<file path="src/rtl/radix4_digit_serializer.sv">
// radix4_digit_serializer: Booth-recodes a parallel two's-complement operand into
// radix-4 signed digits {-2..2}, most-significant digit first, over a valid/enable handshake.
module radix4_digit_serializer #(
    parameter int no_of_digits = 4
) (
    input  logic                      clk,
    input  logic                      reset,
    input  logic                      start,
    input  logic [2*no_of_digits-1:0] x,
    input  logic                      en,
    output logic                      ready,
    output logic [2:0]                q,
    output logic                      q_valid,
    output logic                      last
);
    localparam int W  = 2*no_of_digits + 1;
    localparam int CW = (no_of_digits > 1) ? $clog2(no_of_digits) : 1;
    localparam logic [CW-1:0] CNT_MAX = CW'(no_of_digits - 1);

    typedef enum logic {IDLE, RUN} state_t;

    state_t        r_state, w_next;
    logic [W-1:0]  r_sr;
    logic [CW-1:0] r_cnt;
    logic [2:0]    w_digit;

    // Top three bits of the window give -2*b2 + b1 + b0 in 3-bit two's complement.
    assign w_digit = (r_sr[W-1] ? 3'b110 : 3'b000) + {2'b00, r_sr[W-2]} + {2'b00, r_sr[W-3]};

    always_ff @(posedge clk or negedge reset) begin
        if (!reset) begin
            r_state <= IDLE;
            r_sr    <= '0;
            r_cnt   <= '0;
        end else begin
            r_state <= w_next;
            if (start && ready) begin
                r_sr  <= {x, 1'b0};
                r_cnt <= CNT_MAX;
            end else if (q_valid && en) begin
                r_sr <= r_sr << 2;
                if (r_cnt != '0)
                    r_cnt <= r_cnt - CW'(1);
            end
        end
    end

    always_comb begin
        w_next  = r_state;
        q       = 3'b000;
        q_valid = 1'b0;
        last    = 1'b0;
        if (r_state == RUN) begin
            q       = w_digit;
            q_valid = 1'b1;
            last    = (r_cnt == '0);
            if (en && last)
                w_next = IDLE;
        end
        ready = (r_state == IDLE) || (last && en);
        if (start && ready)
            w_next = RUN;
    end
endmodule
</file>
<file path="config.mk">
export PLATFORM = asap7
export DESIGN_NAME = radix4_digit_serializer
export DESIGN_NICKNAME = d
export VERILOG_FILES = /design/src/rtl/radix4_digit_serializer.sv
export SDC_FILE = /design/constraint.sdc
export NUM_CORES = 1
export LEC_CHECK = 0
export BUFFER_PORTS_ARGS = -buffer_cell BUFx2_ASAP7_75t_R
export CORE_UTILIZATION = 55
export CORNER = TC
export DETAILED_ROUTE_END_ITERATION = 6
export HOLD_SLACK_MARGIN = 8.0
export PLACE_DENSITY_LB_ADDON = 0.12
export SYNTH_ARGS = -nofsm -noshare
export SYNTH_HDL_FRONTEND = slang
export SYNTH_SLANG_ARGS = --single-unit
</file>
<file path="constraint.sdc">
# times in ps, capacitances in fF
create_clock -name clk -period 280 [get_ports clk]
set_clock_uncertainty 5 [all_clocks]
set_input_delay 14 -clock clk [delete_from_list [all_inputs] [get_ports clk]]
set_output_delay 14 -clock clk [all_outputs]
set_load 2 [all_outputs]
</file>
<file path="asap7_excerpts/config.mk">
# Some lines of asap7/config.mk
# A value set with ?= is a default, which the design's own settings replace.
export DONT_USE_CELLS          = *x1p*_ASAP7* *xp*_ASAP7*
export DONT_USE_CELLS          += SDF* ICG*
export PLACE_DENSITY ?= 0.60
export MIN_ROUTING_LAYER       ?= M2
export MIN_CLK_ROUTING_LAYER   ?= M4
export MAX_ROUTING_LAYER       ?= M7
</file>
<file path="asap7_excerpts/tech.lef">
# Some lines of asap7/lef/asap7_tech_1x_201209.lef
LAYER M2
  TYPE ROUTING ;
  DIRECTION HORIZONTAL ;
  WIDTH 0.018 ;
  PITCH 0.045 0.036 ;
END M2
LAYER M3
  TYPE ROUTING ;
  DIRECTION VERTICAL ;
  PITCH 0.036 ;
  WIDTH 0.018 ;
END M3
LAYER M4
  TYPE ROUTING ;
  DIRECTION HORIZONTAL ;
  PITCH 0.048 ;
  WIDTH 0.024 ;
END M4
LAYER M5
  TYPE ROUTING ;
  DIRECTION VERTICAL ;
  PITCH 0.048 ;
  WIDTH 0.024 ;
END M5
LAYER M6
  TYPE ROUTING ;
  DIRECTION HORIZONTAL ;
  PITCH 0.064 ;
  WIDTH 0.032 ;
END M6
LAYER M7
  TYPE ROUTING ;
  DIRECTION VERTICAL ;
  PITCH 0.064 ;
  WIDTH 0.032 ;
  TYPE ROUTING ;
  DIRECTION VERTICAL ;
END M7
# Some lines of asap7/lef/asap7sc7p5t_28_R_1x_220121a.lef
SITE asap7sc7p5t
  CLASS CORE ;
  SIZE 0.054 BY 0.270 ;
END asap7sc7p5t
</file>
<file path="asap7_excerpts/setRC.tcl">
# Some lines of asap7/setRC.tcl
# kohm/um and fF/um, for estimates until the routed wires are extracted.
set_layer_rc -layer M2 -resistance 4.62311E-02 -capacitance 1.84542E-01
set_layer_rc -layer M3 -resistance 3.63251E-02 -capacitance 1.53955E-01
set_layer_rc -layer M4 -resistance 2.03083E-02 -capacitance 1.89434E-01
set_layer_rc -layer M5 -resistance 1.93005E-02 -capacitance 1.71593E-01
set_layer_rc -layer M6 -resistance 1.18619E-02 -capacitance 1.76146E-01
set_layer_rc -layer M7 -resistance 1.25311E-02 -capacitance 1.47030E-01
set_wire_rc -signal -resistance 3.23151E-02 -capacitance 1.73323E-01
set_wire_rc -clock -resistance 5.13971E-02 -capacitance 1.44549E-01
</file>
<file path="asap7_excerpts/cells.lib">
/* Excerpt of the cell library that the flow read, with its values unchanged. Cells: for some kinds
   of gate, the type with the most total area after synthesis (run 1). It also covers part of the
   worst setup path after layout (run 1). Delay tables are given for some arcs of that path, cut to
   the rows and columns near its slews and loads. Further tables are examples, with their first few
   index points only. Units and nominal conditions, the same in each file, are given once.
   Everything else is left out. */
/* asap7/lib/NLDM/asap7sc7p5t_AO_RVT_TT_nldm_211120.lib.gz */
library (asap7sc7p5t_AO_RVT_TT_nldm_211120) {
  delay_model : table_lookup;
  capacitive_load_unit (1,ff);
  leakage_power_unit : "1pW";
  time_unit : "1ps";
  voltage_unit : "1V";
  nom_temperature : 25;
  nom_voltage : 0.7;
  operating_conditions (PVT_0P7V_25C) {
    process : 1;
    temperature : 25;
    voltage : 0.7;
  }
  cell (AO211x2_ASAP7_75t_R) {
    area : 0.23328;
    leakage_power () {
      value : 187.765;
    }
    pin (Y) {
      direction : output;
      function : "(A1 * A2) + (B) + (C)";
    }
    pin (A1) {
      direction : input;
      capacitance : 0.904652;
      rise_capacitance : 0.889725;
      fall_capacitance : 0.904652;
    }
    pin (A2) {
      direction : input;
      capacitance : 0.85239;
      rise_capacitance : 0.844793;
      fall_capacitance : 0.85239;
    }
    pin (B) {
      direction : input;
      capacitance : 0.820134;
      rise_capacitance : 0.806436;
      fall_capacitance : 0.820134;
    }
    pin (C) {
      direction : input;
      capacitance : 0.859869;
      rise_capacitance : 0.859869;
      fall_capacitance : 0.858046;
    }
  }
}
/* asap7/lib/NLDM/asap7sc7p5t_INVBUF_RVT_TT_nldm_220122.lib.gz */
library (asap7sc7p5t_INVBUF_RVT_TT_nldm_211120) {
  lu_table_template (delay_template_7x7_x1) {
    variable_1 : input_net_transition;
    variable_2 : total_output_net_capacitance;
  }
  cell (BUFx3_ASAP7_75t_R) {
    area : 0.08748;
    pin (Y) {
      direction : output;
      function : "A";
      timing () {
        related_pin : "A";
        timing_sense : positive_unate;
        timing_type : combinational;
        cell_rise (delay_template_7x7_x1) {
          index_1 ("20, 40, 80");
          index_2 ("2.88, 5.76, 11.52");
          values ( \
            "22.7706, 26.961, 34.7612", \
            "28.069, 32.3295, 40.228", \
            "35.2581, 39.5581, 47.4627" \
          );
        }
      }
    }
    pin (A) {
      direction : input;
      capacitance : 0.62959;
      rise_capacitance : 0.62959;
      fall_capacitance : 0.629566;
    }
  }
  cell (INVx1_ASAP7_75t_R) {
    area : 0.04374;
    pin (Y) {
      direction : output;
      function : "!A";
      timing () {
        related_pin : "A";
        timing_sense : negative_unate;
        timing_type : combinational;
        cell_rise (delay_template_7x7_x1) {
          index_1 ("20, 40, 80, 160");
          index_2 ("1.44, 2.88, 5.76, 11.52");
          values ( \
            "15.2686, 21.1646, 32.4575, 55.0418", \
            "20.6986, 28.2361, 39.9619, 62.513", \
            "28.1233, 38.7407, 54.3196, 77.9532", \
            "38.3047, 53.061, 74.7708, 106.1" \
          );
        }
      }
    }
    pin (A) {
      direction : input;
      capacitance : 0.619928;
      rise_capacitance : 0.619928;
      fall_capacitance : 0.619647;
    }
  }
}
/* asap7/lib/NLDM/asap7sc7p5t_OA_RVT_TT_nldm_211120.lib.gz */
library (asap7sc7p5t_OA_RVT_TT_nldm_211120) {
  cell (OA31x2_ASAP7_75t_R) {
    area : 0.2187;
    leakage_power () {
      value : 191.122;
    }
    pin (Y) {
      direction : output;
      function : "(A1 * B1) + (A2 * B1) + (A3 * B1)";
    }
    pin (A1) {
      direction : input;
      capacitance : 0.881756;
      rise_capacitance : 0.865563;
      fall_capacitance : 0.881756;
    }
    pin (A2) {
      direction : input;
      capacitance : 0.886317;
      rise_capacitance : 0.871746;
      fall_capacitance : 0.886317;
    }
    pin (A3) {
      direction : input;
      capacitance : 1.06364;
      rise_capacitance : 1.06364;
      fall_capacitance : 1.06217;
    }
    pin (B1) {
      direction : input;
      capacitance : 0.5018;
      rise_capacitance : 0.5018;
      fall_capacitance : 0.494049;
    }
  }
}
/* asap7/lib/NLDM/asap7sc7p5t_SEQ_RVT_TT_nldm_220123.lib */
library (asap7sc7p5t_SEQ_RVT_TT_nldm_220123) {
  lu_table_template (delay_template_7x7) {
    variable_1 : input_net_transition;
    variable_2 : total_output_net_capacitance;
  }
  power_lut_template (passive_power_template_7x1) {
    variable_1 : input_transition_time;
  }
  cell (DFFASRHQNx1_ASAP7_75t_R) {
    area : 0.37908;
    leakage_power () {
      value : 288.555;
    }
    pin (QN) {
      direction : output;
      function : "IQN";
      timing () {
        related_pin : "CLK";
        timing_sense : non_unate;
        timing_type : rising_edge;
        cell_fall (delay_template_7x7) {
          index_1 ("20, 40");
          index_2 ("1.44, 2.88, 5.76");
          values ( \
            "63.2169, 72.3062, 85.7377", \
            "68.8819, 77.9739, 91.4094" \
          );
        }
      }
    }
    pin (CLK) {
      direction : input;
      capacitance : 0.462899;
      rise_capacitance : 0.462899;
      fall_capacitance : 0.461096;
      internal_power () {
        when : "(!D * !RESETN * !SETN * !QN)";
        rise_power (passive_power_template_7x1) {
          index_1 ("5, 10");
          values ( \
            "0.267014, 0.264108" \
          );
        }
      }
    }
    pin (D) {
      direction : input;
      capacitance : 0.561679;
      rise_capacitance : 0.561679;
      fall_capacitance : 0.558755;
    }
    pin (RESETN) {
      direction : input;
      capacitance : 0.73979;
      rise_capacitance : 0.73979;
      fall_capacitance : 0.737324;
    }
    pin (SETN) {
      direction : input;
      capacitance : 1.07945;
      rise_capacitance : 1.07724;
      fall_capacitance : 1.07945;
    }
    ff (IQN,IQNN) {
      clear : "!SETN";
      clocked_on : "CLK";
      next_state : "!D";
      preset : "!RESETN";
    }
  }
}
/* asap7/lib/NLDM/asap7sc7p5t_SIMPLE_RVT_TT_nldm_211120.lib.gz */
library (asap7sc7p5t_SIMPLE_RVT_TT_nldm_211120) {
  lu_table_template (delay_template_7x7_x1) {
    variable_1 : input_net_transition;
    variable_2 : total_output_net_capacitance;
  }
  cell (AND3x1_ASAP7_75t_R) {
    area : 0.08748;
    pin (Y) {
      direction : output;
      function : "(A * B * C)";
      timing () {
        related_pin : "A";
        timing_sense : positive_unate;
        timing_type : combinational;
        cell_rise (delay_template_7x7_x1) {
          index_1 ("20, 40");
          index_2 ("0.72, 1.44");
          values ( \
            "26.0651, 29.7847", \
            "30.938, 34.7693" \
          );
        }
      }
    }
    pin (A) {
      direction : input;
      capacitance : 0.589755;
      rise_capacitance : 0.589102;
      fall_capacitance : 0.589755;
    }
    pin (B) {
      direction : input;
      capacitance : 0.553015;
      rise_capacitance : 0.553015;
      fall_capacitance : 0.541101;
    }
    pin (C) {
      direction : input;
      capacitance : 0.55229;
      rise_capacitance : 0.55229;
      fall_capacitance : 0.539277;
    }
  }
}
</file>
# Cells and area after synthesis (run 1), for the excerpt's cell types
# synth_cell_usage
lib_cell	n	area_um2
DFFASRHQNx1	11	4.170
AO211x2	6	1.400
OA31x2	6	1.312
INVx1	11	0.481
AND3x1	2	0.175
types not in the excerpt (19)	39	4.753
total	75	12.291

# Cell delays on the worst setup path of the routed design (run 1)
# With extracted wires. A load is pins plus wire; the timer also models wire resistance, so a delay can differ from the table's value at that load.
# layout_path_start
path_type	register -> output
launch_clk_at_ps	40.5
# layout_arcs
lib_cell	arc	edge_in_out	wire_delay_in_ps	in_slew_ps	load_cap_fF	cell_delay_ps	out_arrival_ps
DFFASRHQNx1	CLK->QN	rise->fall	0.0	22.5	5.27	83.9	124.5
INVx1	A->Y	fall->rise	0.4	55.5	3.92	37.0	161.9
BUFx3	A->Y	rise->rise	0.2	47.1	8.36	36.8	198.9
AND3x1	A->Y	rise->rise	0.8	30.4	0.83	29.1	228.8
BUFx2	A->Y	rise->rise	0.1	14.0	2.12	21.7	250.6
# layout_capture
arrival_time_ps	250.8
required_time_ps	261.0
path_slack_ps	10.2

==> key figures, run 1 <==
Floorplan
  • Die Height: 6.727 um
  • Starting density of the core: 0.5700
  • Die Wd: 6.727 um
  • Core footprint: 21.56 um^2
  • Die Area: around 45 um^2
  • Top Ports: 18
  • Row cnt: 17

Layout
  • P&R area growth vs syn: 30.72%
  • ANT cells: 0
  • Share of cells above drive strength 1: 0.5785
  • Final non-filler cell area: between 15 and 20 um^2
  • Final nets: around 130

Synth
  • Simple-Gate Fraction of Synth Area: 0.1779
  • Netlist cell types: 24
  • Synth Area per Inst: between 0.15 and 0.2 um^2
  • Post-synthesis compound-gate area fraction: 0.3310
  • Combinational family with the most area after synthesis: compound AO/OA/AOI/OAI gates
  • Ys Warns: 1
  • Top cell type by total area after synthesis: DFFASRHQNx1
  • Post-synthesis cell count: 75
  • Synth area leaders: DFFASRHQNx1 34%, AO211x2 11%, OA31x2 11%
  • Xor/xnor share of the synthesized area: 0.05219
  • Seq/Total Area, Yosys: 0.3393
  • Top-area cell type share of the netlist area: 0.3393
  • FFs w/ async S/R, synth: 1.000
  • Top FF cell, synth: DFFASRHQNx1
  • Most frequent cells after synthesis: 11 x DFFASRHQNx1, 11 x INVx1, 7 x OA21x2
  • Yosys reg bits: 11
  • Adder-Cell Fraction of Synth Area: 0
  • Post-Synthesis Cell Area: 12.29 um^2

STA
  • Final setup fails: 0
  • Fin crit share: 0.9637
  • Max Slew Vio Count: 0
  • RSZ-0062 raised after global routing: no
  • FMAX: 3.706 GHz
  • Tmin final: roughly 270 ps
  • Setup TNS Final: 0 ps
  • Tightest Pin Transition: about 78 ps
  • Hold Vio Cnt, Final: 0
  • Relative max-transition margin: 0.7555
  • WHS: about 12 ps

Critical path
  • CP startpoint kind: flip-flop
  • Worst Path Required: 261 ps
  • Critical Path, Cell by Cell: INVx1, BUFx3, AND3x1, BUFx2
  • R2r setup slk: ~24 ps
  • CP max stage delay: roughly 84 ps
  • WS Path Type: flip-flop to primary output
  • Slowest CP cell: DFFASRHQNx1
  • WP data arrival: 251 ps
  • Max FO, Critical Path: 8
  • Crit end category: primary output

Global route
  • GRT overflow: 0
  • Vias in the first global route: about 830
  • Total global-route track usage: 0.06457
  • Largest net degree at the start of global routing: 13
  • First-pass GRT wire length: 365 um

Clock network
  • Clk Latency, worst-skew pair: around 41 ps
  • Clock Pin Slew Worst Setup and Hold Paths: between 20 and 25 ps
  • Root cell of the clock tree: BUFx2
  • Clock Tree Buf Depth: 2
  • TritonCTS clock tree: done
  • Post-cts repair resize count: 0
  • H-tree depth: 1
  • Post-CTS setup buffer count: 0
  • CTS Sinks: 11
  • TritonCTS Buffers: 3

Outcome
  • Status: completed

Place
  • Post-DP HPWL: 150.5 um
  • Post-DP Area: about 15 um^2
  • Buffers added on ports: 17
  • RD Place Congestion: just under 0.5

Run
  • Max-cap violations: 0

Power and ir drop
  • Peak supply drop: between 6 and 7 mV
  • Leak pwr: between 10 and 15 nW
  • Power per cell area: approximately 20,000 mW/mm^2

Detailed routing
  • Final wirelength: ~210 um
  • Post-route antenna net violation count: 0
  • DR WL M4: 16 um
  • DRC errors left: 0
  • Routed length on M3: about 110 um
  • DR WL/cell: about 1.4 um
  • Starting DRT DRC Count: 6
  • M2 WL: around 80 um
  • Vias per Instance: roughly 5.5
  • Via count: 857
  • Drt first pass iters: 2

Worst hold path
  • Worst min path class: input pin to asynchronous set/reset pin
==> cells by family after synthesis <==
| group | after synthesis |
|---|---|
| buffers and inverters | 16 |
| XOR/XNOR | 4 |
| other | 1 |
| flip-flops | 11 |
| AND/OR/NAND/NOR | 19 |
| AO/OA/AOI/OAI | 24 |
==> sequential cells by signal (all words and copies together), names as in the netlist <==
name / cells
r_cnt: 2
r_state: 1
r_sr: 8
==> path summary, 6_finish.rpt <==
kind | endpoint | cells past startpoint | startpoint
max in group asynchronous | r_sr[4] | 4 | reset
min reg2reg | r_cnt[1] | 2 | r_cnt[1]
max | last | 4 | r_state
min | r_sr[7] | 4 | reset
max reg2reg | r_sr[2] | 4 | r_state
min in group clk | r_state | 4 | start
==> area by class of cell <==
type,instances,area [um^2]
Fill cell,114,5.497
Tap cell,34,0.9914
Sequential cell,11,4.170
Tie cell,11,0.4811
Clock buffer,4,0.2916
Timing Repair Buffer,37,2.756
Inverter,11,0.4811
Multi-Input combinational cell,47,6.896
==> power breakdown <==
| part | total, mW | switching (mW) | internal [mW] |
|---|---|---|---|
| Combinational | 0.186 | 0.0794 | 0.106 |
| Sequential | 0.0965 | 0.0208 | 0.0757 |
| Clock | 0.0310 | 0.0165 | 0.0145 |
| Total | 0.313 | 0.117 | 0.196 |
==> layout by cell type (no fill, tap or decap) <==
| cell type | synthesis | layout |
|---|---|---|
| AND2x2 | 2 | 2 |
| AND2x4 | 1 | 1 |
| AND3x1 | 2 | 2 |
| AND4x2 | 1 | 1 |
| AO211x2 | 6 | 6 |
| AO32x1 | 2 | 2 |
| AOI21x1 | 1 | 1 |
| AOI22x1 | 1 | 1 |
| BUFx2 | 2 | 37 |
| BUFx3 | 0 | 4 |
| DFFASRHQNx1 | 11 | 11 |
| INVx1 | 11 | 11 |
| NAND2x1 | 4 | 4 |
| NOR2x1 | 1 | 1 |
| NOR3x1 | 6 | 6 |
| OA21x2 | 7 | 7 |
| OA22x2 | 1 | 1 |
| OA31x2 | 6 | 6 |
| OR2x2 | 1 | 1 |
| OR3x1 | 1 | 1 |
| TIEHIx1 | 1 | 11 |
| XNOR2x2 | 3 | 3 |
| XOR2x2 | 1 | 1 |
==> critical path: cells and delay by family, from the launching register on <==
kind	cells	cell delay (ps)
simple gates	1	29
buf+inv	3	96
flops	1	84
==> stage by stage <==
stage	total power [mW]	instances	util	setup slack, ps
2_1_floorplan	0.2460	85	-	60.71
3_3_place_gp	0.2774	135	0.6775	45.67
3_5_place_dp	0.2785	135	0.6775	43.27
4_1_cts	0.3143	155	0.7451	11.03
5_1_grt	0.3245	155	0.7451	0.3088
6_report	0.3131	155	0.7451	10.18
==> routing by layer <==
metal,part of all wire,GRT usage
M7,0,0
M6,0,0
M5,0.024,0.01692
M4,0.076,0.02721
M3,0.51,0.1363
M2,0.38,0.1335
==> timing repair <==
action,in CTS,in global routing
endpoints found under the setup margin,0,0
hold buffers,16,0
hold endpoints to repair,22,0
(Power assumes the default switching activity.)
==> run 2: changes to the inputs <==
==> constraint.sdc (replaced) <==
# times in ps, capacitances in fF
create_clock -name clk -period 270 [get_ports clk]
set_clock_uncertainty 5 [all_clocks]
set_input_delay 0 -clock clk [delete_from_list [all_inputs] [get_ports clk]]
set_output_delay 0 -clock clk [all_outputs]
set_load 2 [all_outputs]
==> key figures, run 2 (synthesis results as in run 1) <==
Power and ir drop
  • Combinational power share: 0.602
  • Clock power share: 0.097
  • Leak pwr: 11.12 nW
  • Sw frac: 0.3730
  • Cell-internal power: approximately 0.21 mW
  • Psw: roughly 0.12 mW
  • Power per cell area: a little under 20,000 mW/mm^2
  • Peak supply drop: a little under 7 mV
  • Sequential Power Share: 0.301
  • Final total power: 0.3294 mW

Critical path
  • Worst Path Required: 265 ps
  • WS Path Type: flip-flop to primary output
  • R2R Path End: r_sr[1]
  • WP data arrival: about 240 ps
  • Crit end category: primary output
  • R2r setup slk: ~37 ps
  • Max FO, Critical Path: 11
  • CP startpoint kind: flip-flop
  • R2R depth: 4
  • R2r startpoint: r_state

Layout
  • Max reg flops: 8
  • Commonest non-fill, non-tap cell in the layout: BUFx2
  • Most frequent cells in the layout: 45 x BUFx2, 11 x INVx1, 11 x DFFASRHQNx1, 11 x TIEHIx1, 7 x OA21x2
  • ANT cells: 0
  • Largest Register: r_sr
  • Final non-filler cell area: 16.74 um^2
  • Share of cells above drive strength 1: 0.6077
  • Top flop regs: r_sr x8, r_cnt x2, r_state x1
  • P&R area growth vs syn: 36.18%
  • Final nets: 143
  • # fillers: ~100

Global route
  • Largest net degree at the start of global routing: 15
  • GRT overflow: 0
  • Vias in the first global route: around 880
  • Total global-route track usage: 0.07029
  • First-pass GRT wire length: 391 um

Run
  • Max-cap violations: 0

STA
  • Setup TNS Final: 0 ps
  • Tmin final: ~240 ps
  • Relative max-transition margin: 0.7467
  • Max Slew Vio Count: 0
  • Fin crit share: 0.8970
  • WHS: 15.58 ps
  • Hold Vio Cnt, Final: 0
  • Final setup fails: 0
  • RSZ-0062 raised after global routing: no
  • FMAX: slightly above 4 GHz
  • Tightest Pin Transition: about 81 ps

Clock network
  • TritonCTS clock tree: done
  • TritonCTS Buffers: 3
  • CTS Sinks: 11
  • H-tree depth: 1
  • Root cell of the clock tree: BUFx2
  • Clock Tree Buf Depth: 2
  • Post-cts repair resize count: 0
  • Clock Pin Slew Worst Setup and Hold Paths: about 22 ps
  • Clk Latency, worst-skew pair: about 41 ps

Floorplan
  • Starting density of the core: 0.5700
  • Top Ports: 18
  • Die Height: 6.727 um
  • Die Wd: between 6 and 7 um
  • Die Area: 45.25 um^2
  • Core footprint: about 22 um^2
  • Row cnt: 17

Detailed routing
  • Post-route antenna net violation count: 0
  • DR WL/cell: 1.409 um
  • DRC errors left: 0
  • Final wirelength: roughly 230 um
  • Drt first pass iters: 3
  • Via count: around 900
  • Starting DRT DRC Count: 17
  • Vias per Instance: 5.482

Place
  • Buffers added on ports: 17
  • Post-DP HPWL: roughly 160 um
  • RD Place Congestion: roughly 0.49
  • Post-DP Area: approximately 15 um^2

Outcome
  • Status: completed

Worst hold path
  • Worst min path class: input pin to asynchronous set/reset pin
[run 2: changes by cell type in the layout (fill, tap and decap cells not counted)]
cell,delta
BUFx3,+1
BUFx2,+8
[run 2: critical path, stage by stage (launching register included)]
cell and delay (ps):
DFFASRHQNx1 66, BUFx3 29, INVx1 15, BUFx3 33
AND3x1 29, BUFx2 21
[run 2: worst max-delay path by stage]
stage / cells after the start / slack, ps / from / endpoint
final: 5 / 28 / r_state / last
after global routing: 5 / 20 / r_state / last
after CTS: 5 / 29 / r_state / last
after detailed placement: 5 / 44 / r_state / r_sr[4]
after global placement: 5 / 48 / r_state / r_sr[8]
after floorplan: 4 / 51 / r_cnt[1] / r_sr[4]
[run 2: cell type report]
class	instances	area [um^2]	area share
Multi-Input combinational cell	47	6.896	0.4120
Sequential cell	11	4.170	0.2491
Timing Repair Buffer	46	3.426	0.2047
Tap cell	34	0.9914	0.05923
Inverter	11	0.4811	0.02875
Tie cell	11	0.4811	0.02875
Clock buffer	4	0.2916	0.01742
[run 2: through the flow]
step,setup WS [ps],utilization,cells
2_1_floorplan,50.71,-,85
3_3_place_gp,47.78,0.6815,136
3_5_place_dp,44.17,0.6815,136
4_1_cts,29.04,0.7694,162
5_1_grt,20.09,0.7762,164
6_report,27.81,0.7762,164
[run 2: power groups by stage]
stage	Sequential (mW)	Clock [mW]	Combinational [mW]
after floorplan	0.105	0	0.150
after global placement	0.100	0	0.189
after detailed placement	0.101	0	0.190
after CTS	0.0992	0.0319	0.198
after global routing	0.100	0.0334	0.207
final	0.0990	0.0320	0.198
[run 2: what timing repair did]
item | in CTS | in global routing
hold endpoints to repair | 22 | 2
setup buffers | 0 | 0
hold buffers | 22 | 2
[run 2: layer usage]
| metal | global-route usage | routed length [um] |
|---|---|---|
| M4 | 0.02527 | 19 |
| M6 | 0 | 0 |
| M5 | 0.02587 | 8 |
| M2 | 0.1474 | 84 |
| M3 | 0.1443 | 119 |
| M7 | 0 | 0 |
==> run 3: changes to the inputs <==
RECOVER_POWER = 100   (was default)
==> key figures, run 3 (synthesis results as in run 1) <==
Outcome
  • Status: completed

Critical path
  • Slowest CP cell: DFFASRHQNx1
  • WP data arrival: about 240 ps
  • Critical Path, Cell by Cell: BUFx2, INVx1, BUFx3, AND3x1, BUFx2
  • R2r setup slk: 36 ps
  • Worst Path Required: approximately 270 ps
  • Max FO, Critical Path: 11
  • WS Path Type: flip-flop to primary output
  • CP startpoint kind: flip-flop
  • CP max stage delay: 66 ps
  • Crit end category: primary output
  • Most frequent CP cell: BUFx2

STA
  • Tightest Pin Transition: just over 80 ps
  • Fin crit share: 0.9132
  • Hold Vio Cnt, Final: 0
  • Max Slew Vio Count: 0
  • FMAX: approximately 4.1 GHz
  • Tmin final: about 250 ps
  • Setup TNS Final: 0 ps
  • WHS: 15.58 ps
  • Relative max-transition margin: 0.7467
  • RSZ-0062 raised after global routing: no
  • Final setup fails: 0

Floorplan
  • Starting density of the core: 0.5700
  • Core footprint: 21.56 um^2
  • Top Ports: 18
  • Die Height: around 6.7 um
  • Die Area: about 45 um^2
  • Die Wd: 6.727 um
  • Row cnt: 17

Clock network
  • Post-cts repair resize count: 0
  • Clk Latency, worst-skew pair: between 40 and 50 ps
  • Clock Pin Slew Worst Setup and Hold Paths: approximately 22 ps
  • TritonCTS clock tree: done
  • CTS Sinks: 11
  • Root cell of the clock tree: BUFx2
  • Clock Tree Buf Depth: 2
  • TritonCTS Buffers: 3
  • H-tree depth: 1

Power and ir drop
  • Leak pwr: ~11 nW
  • Power per cell area: 19,620 mW/mm^2
  • Peak supply drop: around 6.9 mV

Global route
  • GRT overflow: 0
  • Largest net degree at the start of global routing: 15
  • First-pass GRT wire length: 391 um
  • Total global-route track usage: 0.07029
  • Vias in the first global route: between 800 and 900

Detailed routing
  • Starting DRT DRC Count: 22
  • Vias per Instance: 5.494
  • Drt first pass iters: 3
  • Final wirelength: 231 um
  • DR WL/cell: ~1.4 um
  • DRC errors left: 0
  • Post-route antenna net violation count: 0
  • Via count: approximately 900

Place
  • RD Place Congestion: 0.4862
  • Post-DP HPWL: ~160 um
  • Buffers added on ports: 17
  • Placed cell count: roughly 140

Layout
  • ANT cells: 0
  • Largest Register: r_sr
  • Max reg flops: 8
  • Final Util: 0.7748
  • Commonest non-fill, non-tap cell in the layout: BUFx2
  • Final Instance Count excl. Fillers: roughly 160
  • Final nets: 143
  • P&R area growth vs syn: 35.94%
  • Top flop regs: r_sr x8, r_cnt x2, r_state x1
  • Share of cells above drive strength 1: 0.6077
  • Most frequent cells in the layout: 47 x BUFx2, 11 x INVx1, 11 x DFFASRHQNx1, 11 x TIEHIx1, 7 x OA21x2

Worst hold path
  • Worst min path class: input pin to asynchronous set/reset pin

Run
  • Max-cap violations: 0
==> run 3: cell types whose count changed in the layout (fill, tap and decap cells not counted) <==
cell / previous run / this run
BUFx2: 45 / 47
BUFx3: 5 / 3
==> run 3: what timing repair did <==
item	CTS	global route
setup buffers	0	0
endpoints found under the hold margin	22	2
hold buffers	22	2
==> run 3: power breakdown <==
group / switching, mW / leakage, nW / internal, mW
Sequential: 0.0204 / 1.95 / 0.0785
Combinational: 0.0853 / 8.82 / 0.112
Clock: 0.0170 / 0.273 / 0.0150
==> run 3: layout make-up <==
type	count	area [um^2]
fill	106	4.855
sequential	11	4.170
clock buffer	4	0.2916
tap	34	0.9914
timing repair buffer	46	3.397
multi-input combinational	47	6.896
tie	11	0.4811
inverter	11	0.4811
==> run 3: final timing paths <==
kind | startpoint | endpoint | depth (start not counted)
hold reg to reg | r_cnt[1] | r_cnt[1] | 2
max in group asynchronous | reset | r_sr[6] | 5
setup / recovery | r_state | last | 5
min in group clk | start | r_sr[2] | 4
hold / removal | reset | r_sr[8] | 5
setup reg to reg | r_state | r_sr[1] | 5
==> run 3: per-stage QoR <==
stage	setup slack, ps	total power, mW	instance area [um^2]
2_1_floorplan	50.71	0.2551	12.73
3_3_place_gp	47.78	0.2890	14.70
3_5_place_dp	44.17	0.2909	14.70
4_1_cts	29.04	0.3291	16.59
5_1_grt	15.20	0.3393	16.71
6_report	23.43	0.3279	16.71
==> run 3: critical path, delay by kind of cell, from the launching register on <==
family | cells | cell delay [ps]
simple gates | 1 | 29
flops | 1 | 66
buf+inv | 4 | 104
==> run 3: metal layers <==
layer	track usage	vias to the layer above	wire, um
M1	-	359	-
M2	0.1474	480	85
M3	0.1443	52	118
M4	0.02527	10	19
M5	0.02587	0	8
M6	0	0	0
M7	0	-	0
